`config.mk`:
```
export PLATFORM = asap7
export DESIGN_NAME = usbdev_wb_master
export DESIGN_NICKNAME = d
export VERILOG_FILES = /design/src/rtl/usbdev_wb_master.sv
export SDC_FILE = /design/constraint.sdc
export NUM_CORES = 1
export LEC_CHECK = 0
export BUFFER_PORTS_ARGS = -buffer_cell BUFx3_ASAP7_75t_R
export CAP_MARGIN = 20
export CELL_PAD_IN_SITES_DETAIL_PLACEMENT = 1
export CELL_PAD_IN_SITES_GLOBAL_PLACEMENT = 1
export CORE_ASPECT_RATIO = 1.1
export CORE_MARGIN = 1.5
export CORE_UTILIZATION = 42
export CORNER = TC
export CTS_BUF_LIST = BUFx16f_ASAP7_75t_R
export DETAILED_ROUTE_END_ITERATION = 6
export PLACE_DENSITY_LB_ADDON = 0.08
export SLEW_MARGIN = 20
export SYNTH_ARGS = -nofsm -noshare
export SYNTH_HDL_FRONTEND = slang
export SYNTH_SLANG_ARGS = --single-unit
```
`constraint.sdc`:
```
# times in ps, capacitances in fF
create_clock -name clk -period 490 [get_ports clk]
set_input_delay 49 -clock clk [delete_from_list [all_inputs] [get_ports clk]]
set_output_delay 49 -clock clk [all_outputs]
set_load 5 [all_outputs]
```
`src/rtl/usbdev_wb_master.sv`:
```
// usbdev_wb_master: command/response to classic single-cycle Wishbone master bridge.
// Optional ACK timeout is enabled by defining USBDEV_WB_MASTER_TIMEOUT_EN.
module usbdev_wb_master #(
    parameter int ADR_W          = 14,
    parameter int TIMEOUT_CYCLES = 16
) (
    input  logic             clk,
    input  logic             rst,
    input  logic             cmd_valid,
    output logic             cmd_ready,
    input  logic             cmd_we,
    input  logic [ADR_W-1:0] cmd_adr,
    input  logic [31:0]      cmd_wdata,
    input  logic [3:0]       cmd_sel,
    output logic             rsp_valid,
    input  logic             rsp_ready,
    output logic [31:0]      rsp_rdata,
    output logic             rsp_err,
    output logic             wb_CYC,
    output logic             wb_STB,
    output logic             wb_WE,
    output logic [ADR_W-1:0] wb_ADR,
    output logic [31:0]      wb_DAT_MOSI,
    output logic [3:0]       wb_SEL,
    input  logic [31:0]      wb_DAT_MISO,
    input  logic             wb_ACK
);
    typedef enum logic [1:0] {IDLE, BUS, RESP} state_t;

    state_t             r_state;
    state_t             w_next;
    logic               w_accept;
    logic               w_done;
    logic               w_tmo;
    logic               r_cyc;
    logic               r_we;
    logic [ADR_W-1:0]   r_adr;
    logic [31:0]        r_wdata;
    logic [3:0]         r_sel;
    logic               r_valid;
    logic [31:0]        r_rdata;

`ifdef USBDEV_WB_MASTER_TIMEOUT_EN
    localparam logic [7:0] TMO_LAST = 8'(TIMEOUT_CYCLES - 1);
    logic [7:0] r_wait;
    logic       r_err;
    assign w_tmo   = (r_state == BUS) && !wb_ACK && (r_wait == TMO_LAST);
    assign rsp_err = r_err;

    // Saturating wait counter; ACK always takes priority over the timeout.
    always_ff @(posedge clk or posedge rst)
        if (rst) begin
            r_wait <= '0;
            r_err  <= 1'b0;
        end else begin
            if (w_accept)
                r_wait <= '0;
            else if (r_state == BUS && !wb_ACK && r_wait != 8'hFF)
                r_wait <= r_wait + 8'd1;
            if (w_done || w_tmo)
                r_err <= w_tmo;
        end
`else
    assign w_tmo   = 1'b0;
    assign rsp_err = 1'b0;
`endif

    assign cmd_ready   = (r_state == IDLE);
    assign wb_CYC      = r_cyc;
    assign wb_STB      = r_cyc;
    assign wb_WE       = r_we;
    assign wb_ADR      = r_adr;
    assign wb_DAT_MOSI = r_wdata;
    assign wb_SEL      = r_sel;
    assign rsp_valid   = r_valid;
    assign rsp_rdata   = r_rdata;

    always_comb begin
        w_next   = r_state;
        w_accept = 1'b0;
        w_done   = 1'b0;
        case (r_state)
            IDLE: begin
                w_accept = cmd_valid;
                w_next   = cmd_valid ? BUS : IDLE;
            end
            BUS: begin
                w_done = wb_ACK;
                w_next = (wb_ACK || w_tmo) ? RESP : BUS;
            end
            RESP:    w_next = rsp_ready ? IDLE : RESP;
            default: w_next = IDLE;
        endcase
    end

    always_ff @(posedge clk or posedge rst)
        if (rst) begin
            r_state <= IDLE;
            r_cyc   <= 1'b0;
            r_we    <= 1'b0;
            r_adr   <= '0;
            r_wdata <= '0;
            r_sel   <= '0;
            r_valid <= 1'b0;
            r_rdata <= '0;
        end else begin
            r_state <= w_next;
            r_valid <= (w_next == RESP);
            if (w_accept) begin
                r_cyc   <= 1'b1;
                r_we    <= cmd_we;
                r_adr   <= cmd_adr;
                r_wdata <= cmd_wdata;
                r_sel   <= cmd_sel;
            end
            if (w_done || w_tmo) begin
                r_cyc   <= 1'b0;
                r_rdata <= (w_tmo || r_we) ? 32'd0 : wb_DAT_MISO;
            end
        end
endmodule

```
# Word-level counts from Yosys, hierarchy flattened
# Cells that the tools add are included.
# totals
ff_bits	87
inputBits	88
out_inout_bits	88
word_cells	22
# classes
n_eq_ne	3
n_mux	9
reduce_logical	2
# op_table
op	count
2-to-1 mux 32 bit	1
case mux 2 bit (3 select lines)	1
2-to-1 mux 1 bit	5
equality test 2 bit, second input constant	2
2-to-1 mux 2 bit	2
equality test 2 x 1 -> 1 bit, second input constant	1
logical NOT 2 bit	1
nonzero test 2 bit	1

# Depth between registers and ports, before layout
# Gate-level depths: netlist of the first run.
# logic_depth
ltp_word	4
ltp_mapped	6

# Worst setup path before layout of the first run
# Ideal clock, no wire load.
# synth_timing
path_kind	reg-to-reg
start	register r_state[1]
end	register r_rdata[0] (netlist: rsp_rdata[0])
setup_ps	19.0
t_arrival_ps	175.4
required_ps	471.0
slack_ps	295.7
stages_incl_launch_ff	6
cell_sequence	DFFASRHQNx1 > BUFx6f > NAND2x2 > BUFx2 > OR3x1 > OA21x2
# synth_between
elab_chain_len	2
# synth_lines
item	line_no	text
from (decl)	30	state_t r_state;
from (signal assigned)	107	r_state <= w_next;
equality test 2 x 1 -> 1 bit	82	case (r_state)
2-to-1 mux 1 bit	82	
to (signal assigned)	118	r_rdata <= (w_tmo || r_we) ? 32'd0 : wb_DAT_MISO;
to (decl)	41	logic [31:0] r_rdata;
# No other way between the ends.
# A chain may end at the register's enable or synchronous reset.

# Worst setup path after layout of the first run
# layout_timing
start	register r_state[1]
end	register r_rdata[3] (netlist: rsp_rdata[3])
# Same word-level chain as after synthesis.

==> flow_summary.json, run 1 <==
{
  "outcome": "finished, final reports clean",
  "num_vias": 4361,
  "pre_cts_ws_ps": 175,
  "critPathLaunchType": "flop",
  "insertion_delay_ps": 47,
  "grt_usage_pct": 8.09,
  "seq_area_um2": 32.6,
  "ant_nets": 0,
  "ys_warn_count": 1,
  "avgSynthCellArea_um2": 0.143,
  "synth_area_um2": 58.9,
  "worstPathRequired_ps": 530,
  "report.final.slew_viol_count": 0,
  "dr.pass1.iters": 4,
  "setup_viol": 0,
  "die_width_um": 14.3,
  "io_pins": 176,
  "cts_root_buf": "BUFx16f",
  "fin_nets": 746,
  "max_freq_ghz": 3.13,
  "worst_hold_startpoint": "cmd_wdata[1]",
  "drt-vias-per-instance": 5.79,
  "grt.m3_usage_pct": 14.8,
  "drtIter0Drc": 175,
  "timing.final.hold_violations": 0,
  "num_rows": 45,
  "drt-total-wl_um": 1450,
  "ys_ff_latch": 86,
  "yosys.area_share.simple_pct": 18.7,
  "grt-ovfl-total": 0,
  "path_class": "reg2reg",
  "fp.dieH_um": 15.4,
  "synth_cell_types": 17,
  "ir_worst_vdd_mv": 6.50,
  "cts_resized": 0,
  "area_growth_pct": 39.0,
  "clock_sinks": 86,
  "powerDensity_nw_per_um2": 17100,
  "finalClockSkew_ps": 3.12,
  "multiInputGateArea_um2": 19.9,
  "period_minus_slack_ps": 320,
  "grt_max_degree": 51,
  "ys_seq_area_share_pct": 55.4,
  "grt.m4_usage_pct": 5.23,
  "syn_inst": 411,
  "cap_violations": 0,
  "port_buffers": 174,
  "rsz0062_at_grt": "no",
  "cts_made_buffers": 9,
  "hold_buffers": 0,
  "yosys.area_share.adder_pct": 0,
  "wire_per_inst_um": 1.92,
  "cts_setup_buffers": 0,
  "hold_path_class": "in2reg",
  "cp_max_fo": 34,
  "cts_tree": "built",
  "fillerInstances": 1011,
  "p_leak_nw": 60.1,
  "clk_path_buf_depth": 2,
  "busiest_layer": "M2",
  "dpl.hpwl_um": 1110,
  "critPathLaunch": "r_state[1]",
  "start_util_pct": 43.1,
  "synthXorXnorAreaFrac_pct": 0,
  "worst_slack_ps": 170,
  "m2_usage_pct": 15.6,
  "synth_compound_area_share_pct": 15.1,
  "worst_slew_pin_slew_ps": 217,
  "drive_above_1_share_pct": 47.7,
  "gp_congestion": 0.537,
  "setup_tns_ps": 0,
  "antennaDiodeCount": 0,
  "grt_pass1_wl_um": 2280,
  "maxSlewHeadroom_pct": 32.2,
  "die_area_um2": 220,
  "core_um2": 136,
  "clkTransAtPathRegs_ps": 14,
  "cp-end-kind": "flop",
  "crit_arrival_ps": 359,
  "h-tree-depth": 3,
  "drc": 0,
  "r2r_start": "r_state[1]",
  "fin_crit_sh_pct": 65.2,
  "synth_comb_area_leader": "simple AND/OR/NAND/NOR gates",
  "first_global_vias": 4401
}
==> per-stage QoR <==
step	hold WS [ps]	power [mW]	instances	util, %	instance area (um^2)
after CTS	21.2	1.42	753	59.9	81.8
after floorplan	57.2	0.995	496	-	62.6
after detailed placement	70.5	1.20	737	57.5	78.4
final	21.1	1.40	753	59.9	81.8
after global placement	70.5	1.19	737	57.5	78.4
after global routing	19.5	1.45	753	59.9	81.8
==> cell families after synthesis <==
kind of cell	Yosys count
buffers and inverters	114
flip-flops	86
AND/OR/NAND/NOR	122
other	2
AO/OA/AOI/OAI	87
==> final timing paths <==
check,end,slack (ps),cells past startpoint
max,rsp_rdata[3],170,3
min,wb_DAT_MOSI[1],21,2
max reg2reg,rsp_rdata[3],170,3
min reg2reg,wb_ADR[7],71,2
max in group asynchronous,wb_ADR[11],328,3
min in group asynchronous,wb_DAT_MOSI[18],32,2
==> power by group <==
part	switching [mW]	internal, mW
Sequential	0.0717	0.373
Clock	0.0869	0.131
Combinational	0.401	0.339
==> worst max-delay path, stage by stage, from the launching register on <==
cell and delay, ps:
DFFASRHQNx1 90, NAND2x2 81, NOR2x2 82, OA21x2 47
==> layout by cell type (no fill, tap or decap) <==
cell,n
INVx2,3
NAND3x2,1
NOR2x2,1
BUFx6f,2
INVx3,1
BUFx3,176
OAI21x1,1
OA211x2,1
AND2x2,34
AO21x1,1
TIELOx1,1
NAND2x2,1
INVx4,3
DFFASRHQNx1,86
TIEHIx1,86
BUFx16f,9
INVx1,87
OA21x2,84
OR3x1,33
NAND2x1,52
==> synthesized netlist by cell type <==
library cell,n,area share [%]
INVx1,87,6.5
DFFASRHQNx1,86,55
OA21x2,84,15
NAND2x1,52,7.7
AND2x2,34,5.1
OR3x1,33,4.9
BUFx2,15,1.9
BUFx3,6,0.89
BUFx6f,6,1.5
AO21x1,1,0.15
NAND2x2,1,0.25
NAND3x2,1,0.50
NOR2x2,1,0.25
OA211x2,1,0.20
OAI21x1,1,0.20
TIEHIx1,1,0.074
TIELOx1,1,0.074
==> metal layers <==
| metal | vias up | wire, um |
|---|---|---|
| M7 | - | 0 |
| M6 | 0 | 0 |
| M5 | 0 | 120 |
| M4 | 119 | 181 |
| M3 | 293 | 649 |
| M2 | 2300 | 496 |
| M1 | 1649 | - |
==> state kept, by name (all words and copies together), names as in the netlist <==
register and cells:
wb_ADR 14, wb_SEL 4, rsp_rdata 32, wb_WE 1
wb_CYC 1, r_state 2, wb_DAT_MOSI 32
==> area by class of cell <==
type	count	area share, %
tie cells	87	4.65
repair buffers	178	19.2
inverters	87	4.67
well taps	90	3.21
multi-input cells	209	24.3
clock inverters	7	0.606
clock buffers	9	3.53
flip-flops and latches	86	39.9
(Power assumes the default switching activity.)
==> inputs of run 2 (changes only) <==
--- a/config.mk
+++ b/config.mk
@@ -5,13 +5,14 @@
 export SDC_FILE = /design/constraint.sdc
 export NUM_CORES = 1
 export LEC_CHECK = 0
+export ABC_AREA = 1
 export BUFFER_PORTS_ARGS = -buffer_cell BUFx3_ASAP7_75t_R
 export CAP_MARGIN = 20
 export CELL_PAD_IN_SITES_DETAIL_PLACEMENT = 1
 export CELL_PAD_IN_SITES_GLOBAL_PLACEMENT = 1
 export CORE_ASPECT_RATIO = 1.1
 export CORE_MARGIN = 1.5
-export CORE_UTILIZATION = 42
+export CORE_UTILIZATION = 36
 export CORNER = TC
 export CTS_BUF_LIST = BUFx16f_ASAP7_75t_R
 export DETAILED_ROUTE_END_ITERATION = 6
==> constraint.sdc (replaced) <==
# times in ps, capacitances in fF
create_clock -name clk -period 270 [get_ports clk]
set_input_delay 27 -clock clk [delete_from_list [all_inputs] [get_ports clk]]
set_output_delay 27 -clock clk [all_outputs]
set_load 5 [all_outputs]
==> flow_summary.json, run 2 <==
{
  "power.total_mw": 2.62,
  "clk_path_buf_depth": 2,
  "num_rows": 52,
  "fp.dieH_um": 17.2,
  "cp_top_family": "flip-flops",
  "avgSynthCellArea_um2": 0.133,
  "ys.flop_type": "DFFASRHQNx1",
  "path_class": "reg2reg",
  "drt-vias-per-instance": 5.61,
  "cpMostUsedCell": "NOR2x1",
  "setup_tns_ps": 0,
  "period_minus_slack_ps": 234,
  "fillerInstances": 1331,
  "post-synth-top-area-fraction_pct": 49.1,
  "crit_arrival_ps": 260,
  "p_comb_share_pct": 57.7,
  "hold-worst-slack_ps": 5.36,
  "cp-end-kind": "flop",
  "multiInputGateArea_um2": 25.1,
  "internal_power_mw": 1.42,
  "slowest_stage": "DFFASRHQNx1",
  "rsz0062_at_grt": "no",
  "syn_inst": 498,
  "crit_path_max_incr_delay_ps": 75,
  "fin_nets": 889,
  "drtIter0Drc": 83,
  "setup_viol": 0,
  "wire_per_inst_um": 1.90,
  "dpl.hpwl_um": 1250,
  "worstPathCellList": "INVx1 -> NAND3x1 -> BUFx3 -> NOR2x1 -> NOR2x1",
  "yosys.area.top_type": "DFFASRHQNx1",
  "finalClockSkew_ps": 3.28,
  "port_buffers": 174,
  "outcome": "finished, final reports clean",
  "p_leak_nw": 64.8,
  "timing.final.hold_violations": 0,
  "insertion_delay_ps": 47,
  "ys_warn_count": 1,
  "worst_slack_ps": 36.0,
  "worst_slew_pin_slew_ps": 216,
  "ir_worst_vdd_mv": 5.54,
  "grt_max_degree": 87,
  "area_growth_pct": 42.1,
  "max_freq_ghz": 4.27,
  "switching_share_pct": 45.9,
  "synth_most_common_cell": "INVx1",
  "num_vias": 5106,
  "ant_nets": 0,
  "netlist_top_cells_area": "DFFASRHQNx1, OAI21x1, INVx1, NOR2x1, AOI21x1",
  "die_width_um": 15.9,
  "clock_sinks": 86,
  "drt-total-wl_um": 1730,
  "core_um2": 181,
  "synth_area_um2": 66.4,
  "start_util_pct": 36.6,
  "die_area_um2": 275,
  "synth_common_cells": "INVx1, OAI21x1, DFFASRHQNx1",
  "maxSlewHeadroom_pct": 32.4,
  "drc": 0,
  "drive_above_1_share_pct": 35.7,
  "clkTransAtPathRegs_ps": 11,
  "seq_area_um2": 32.6,
  "first_global_vias": 5244,
  "critical_path_buf_inv_count": 2,
  "worstPathRequired_ps": 296,
  "cts_tree": "built",
  "ys_seq_area_share_pct": 49.1,
  "hold_path_class": "in2reg",
  "p_sw_mw": 1.20,
  "p_clk_share_pct": 15.0,
  "cts_setup_buffers": 0,
  "grt_pass1_wl_um": 2730,
  "fin_crit_sh_pct": 86.7,
  "io_pins": 176,
  "p_seq_share_pct": 27.4,
  "async_reset_ff_share_pct": 100,
  "grt-ovfl-total": 0,
  "pre_cts_ws_ps": 38.0,
  "cts_made_buffers": 9,
  "synth_cell_types": 16,
  "gp_congestion": 0.564,
  "critPathLaunchType": "flop",
  "report.final.slew_viol_count": 0,
  "final_common_cell": "BUFx3",
  "antennaDiodeCount": 0,
  "hold_buffers": 51,
  "grt_usage_pct": 7.85,
  "final_cell_mix": "BUFx3, INVx1, OAI21x1",
  "ys_ff_latch": 86,
  "cts_root_buf": "BUFx16f",
  "dr.pass1.iters": 4,
  "post-route-util_pct": 52.1,
  "h-tree-depth": 3,
  "cp_max_fo": 20,
  "cts_resized": 0,
  "powerDensity_nw_per_um2": 27800,
  "cap_violations": 0
}
[run 2: cell count changes after synthesis, sizes merged, moves of 31 or more]
cell / change
OAI21: +101
INV: +53
NAND2: -47
AOI21: +32
NOR2: +64
OR3: -31
OA21: -84
[run 2: per-layer routing]
metal  part of all wire, %  global-route usage (%)  wire length, um
M7                       0                       0                0
M6                       0                       0                0
M5                     5.9                    3.48              103
M4                      12                    4.17              211
M3                      46                    14.9              803
M2                      35                    16.1              613
[run 2: worst paths after layout]
kind                            cells past startpoint            from  slack, ps             end
worst min-delay path                                3       rsp_ready          5      r_state[1]
max in group asynchronous                           4             rst        178   rsp_rdata[12]
min in group asynchronous                           4             rst         12       wb_ADR[1]
worst max-delay path                                5      r_state[0]         36   rsp_rdata[24]
worst min register to register                      3  wb_DAT_MOSI[6]         65  wb_DAT_MOSI[6]
worst max register to register                      5      r_state[0]         36   rsp_rdata[24]
[run 2: final cells by class]
type	count	area share, %
tap	104	3.21
multi-input combinational	240	26.6
tie	87	4.03
inverter	140	6.54
timing repair buffer	237	21.5
clock inverter	7	0.448
clock buffer	9	3.06
sequential	86	34.6
[run 2: cells by family (layout without fill, tap and decap cells)]
| kind of cell | Yosys count | count (layout) | synth area share [%] |
|---|---|---|---|
| buf+inv | 170 | 393 | 13.0 |
| compound gates | 134 | 134 | 23.5 |
| simple gates | 106 | 106 | 14.3 |
| flops | 86 | 86 | 49.1 |
| other cells | 2 | 87 | 0.132 |
[run 2: power by group through the flow]
stage	sequential [mW]	clock (mW)	combinational (mW)
after detailed placement	0.725	0	1.51
after CTS	0.718	0.397	1.53
after global routing	0.725	0.411	1.59
final	0.716	0.392	1.51
after floorplan	0.720	0	1.11
after global placement	0.722	0	1.50
[run 2: metrics by stage]
| step | std cells | instance area [um^2] |
|---|---|---|
| after floorplan | 583 | 70.1 |
| after global placement | 842 | 87.2 |
| after detailed placement | 842 | 87.2 |
| after CTS | 909 | 94.3 |
| after global routing | 910 | 94.3 |
| final | 910 | 94.3 |
[run 2: worst register-to-register path, stage by stage (launching register included)]
cell	delay (ps)
DFFASRHQNx1	75
INVx1	23
NAND3x1	20
BUFx3	49
NOR2x1	34
NOR2x1	14
==> inputs of run 3 (changes only) <==
--- a/config.mk
+++ b/config.mk
@@ -8,15 +8,15 @@
 export ABC_AREA = 1
 export BUFFER_PORTS_ARGS = -buffer_cell BUFx3_ASAP7_75t_R
 export CAP_MARGIN = 20
-export CELL_PAD_IN_SITES_DETAIL_PLACEMENT = 1
-export CELL_PAD_IN_SITES_GLOBAL_PLACEMENT = 1
 export CORE_ASPECT_RATIO = 1.1
 export CORE_MARGIN = 1.5
-export CORE_UTILIZATION = 36
+export CORE_UTILIZATION = 47
 export CORNER = TC
 export CTS_BUF_LIST = BUFx16f_ASAP7_75t_R
 export DETAILED_ROUTE_END_ITERATION = 6
+export GPL_TIMING_DRIVEN = 0
 export PLACE_DENSITY_LB_ADDON = 0.08
+export SETUP_SLACK_MARGIN = 40.0
 export SLEW_MARGIN = 20
 export SYNTH_ARGS = -nofsm -noshare
 export SYNTH_HDL_FRONTEND = slang
==> flow_summary.json, run 3 (synthesis gave the netlist of run 2 again) <==
{
  "num_rows": 45,
  "hold_path_class": "in2reg",
  "max_freq_ghz": 4.55,
  "grt-ovfl-total": 0,
  "r2r_start": "r_state[0]",
  "insertion_delay_ps": 47,
  "path_class": "reg2out",
  "start_util_pct": 48.4,
  "p_clk_share_pct": 14.6,
  "powerDensity_nw_per_um2": 27600,
  "core_um2": 137,
  "critPathLaunchType": "flop",
  "fp.dieH_um": 15.5,
  "drtIter0Drc": 69,
  "clk_path_buf_depth": 2,
  "cts_tree": "built",
  "area_growth_pct": 45.0,
  "p_seq_share_pct": 26.8,
  "period_minus_slack_ps": 220,
  "first_global_vias": 5187,
  "final_common_cell": "BUFx3",
  "dpl.hpwl_um": 1190,
  "p_comb_share_pct": 58.6,
  "ff2ff_setup_slack_ps": 51,
  "critPathLaunch": "r_state[1]",
  "h-tree-depth": 3,
  "power.total_mw": 2.66,
  "setup_tns_ps": 0,
  "rsz0062_at_grt": "yes",
  "p_leak_nw": 67.7,
  "crit_path_max_incr_delay_ps": 59,
  "maxSlewHeadroom_pct": 78.7,
  "fin_area_um2": 96.3,
  "port_buffers": 173,
  "fin_nets": 913,
  "cap_violations": 0,
  "report.final.slew_viol_count": 0,
  "worst_slew_pin_slew_ps": 68.3,
  "slowest_stage": "DFFASRHQNx1",
  "fin_crit_sh_pct": 81.5,
  "drt-total-wl_um": 1540,
  "wire_per_inst_um": 1.67,
  "outcome": "finished, final reports clean",
  "clkTransAtPathRegs_ps": 11,
  "crit_arrival_ps": 193,
  "p_sw_mw": 1.20,
  "worstPathRequired_ps": 243,
  "drt-vias-per-instance": 5.63,
  "r2r-end": "rsp_rdata[9]",
  "worst_hold_startpoint": "rsp_ready",
  "io_pins": 176,
  "gp_congestion": 0.530,
  "num_vias": 5178,
  "timing.final.hold_violations": 0,
  "cp-end-kind": "output pin",
  "die_width_um": 14.3,
  "switching_share_pct": 45.2,
  "die_area_um2": 222,
  "clock_sinks": 86,
  "cts_made_buffers": 9,
  "cts_root_buf": "BUFx16f",
  "grt_usage_pct": 8.68,
  "crit_end": "cmd_ready",
  "cp_max_fo": 4,
  "hold-worst-slack_ps": 1.99,
  "antennaDiodeCount": 0,
  "worstPathCellList": "BUFx6f -> NAND2x2 -> INVx2 -> BUFx3",
  "ir_worst_vdd_mv": 13.4,
  "final_cell_mix": "BUFx3, INVx1, OAI21x1",
  "grt_pass1_wl_um": 2520,
  "finalClockSkew_ps": 3.48,
  "setup_viol": 0,
  "internal_power_mw": 1.46,
  "ant_nets": 0,
  "drc": 0,
  "reg2reg_depth": 5,
  "placed_area_um2": 88.5,
  "drive_above_1_share_pct": 37.8,
  "dr.pass1.iters": 4,
  "grt_max_degree": 38
}
==> run 3: changes by cell type in the layout (fill, tap and decap cells not counted), sizes merged <==
cell	change
BUF	+24
==> run 3: worst min path at each step <==
stage	to	cells after the start	slack, ps
6_report	r_state[1]	3	2
5_1_grt	r_state[1]	3	1
4_1_cts	r_state[1]	3	1
3_5_place_dp	wb_ADR[13]	2	42
3_3_place_gp	wb_ADR[11]	3	47
2_1_floorplan	wb_ADR[0]	2	31
==> run 3: metrics by stage <==
| step | setup WS [ps] | util (%) | std cells |
|---|---|---|---|
| 6_report | 50.1 | 70.2 | 920 |
| 3_5_place_dp | 31.9 | 64.6 | 848 |
| 3_3_place_gp | 34.5 | 64.1 | 846 |
| 4_1_cts | 33.7 | 69.9 | 918 |
| 5_1_grt | 39.5 | 70.2 | 920 |
| 2_1_floorplan | 44.1 | - | 583 |
==> run 3: critical path: cells and delay by family, from the launching register on <==
kind          cells  cell delay (ps)
simple gates      1               17
flops             1               59
buf+inv           3               67
==> run 3: area by class of cell <==
class	count	area [um^2]
well taps	90	2.62
fillers	751	40.8
clock buffers	9	2.89
repair buffers	231	20.0
multi-input cells	240	25.2
clock inverters	7	0.423
tie cells	87	3.81
flip-flops and latches	86	32.6
inverters	140	6.18
plain buffers	30	2.51
==> run 3: power by group through the flow <==
stage	Clock [mW]	Combinational (mW)	Sequential, mW
final	0.389	1.56	0.712
after global routing	0.405	1.64	0.723
after CTS	0.392	1.56	0.718
after detailed placement	0	1.53	0.727
after global placement	0	1.51	0.726
after floorplan	0	1.11	0.719
==> run 3: layer usage <==
metal / share of wire, % / routed length [um] / global-route usage, % / up-vias
M6: 0 / 0 / 0 / 0
M3: 49 / 751 / 17.4 / 324
M5: 6.3 / 96 / 3.71 / 0
M4: 12 / 188 / 4.56 / 100
M2: 33 / 500 / 16.9 / 2726
M1: - / - / - / 2028
M7: 0 / 0 / 0 / -
==> run 3: what timing repair did <==
action	4_1_cts	5_1_grt
resized for setup	0	3
endpoints found under the hold margin	68	0
setup endpoints to repair	81	81
hold buffers	52	0
pin swaps	1	0
setup buffers	2	2
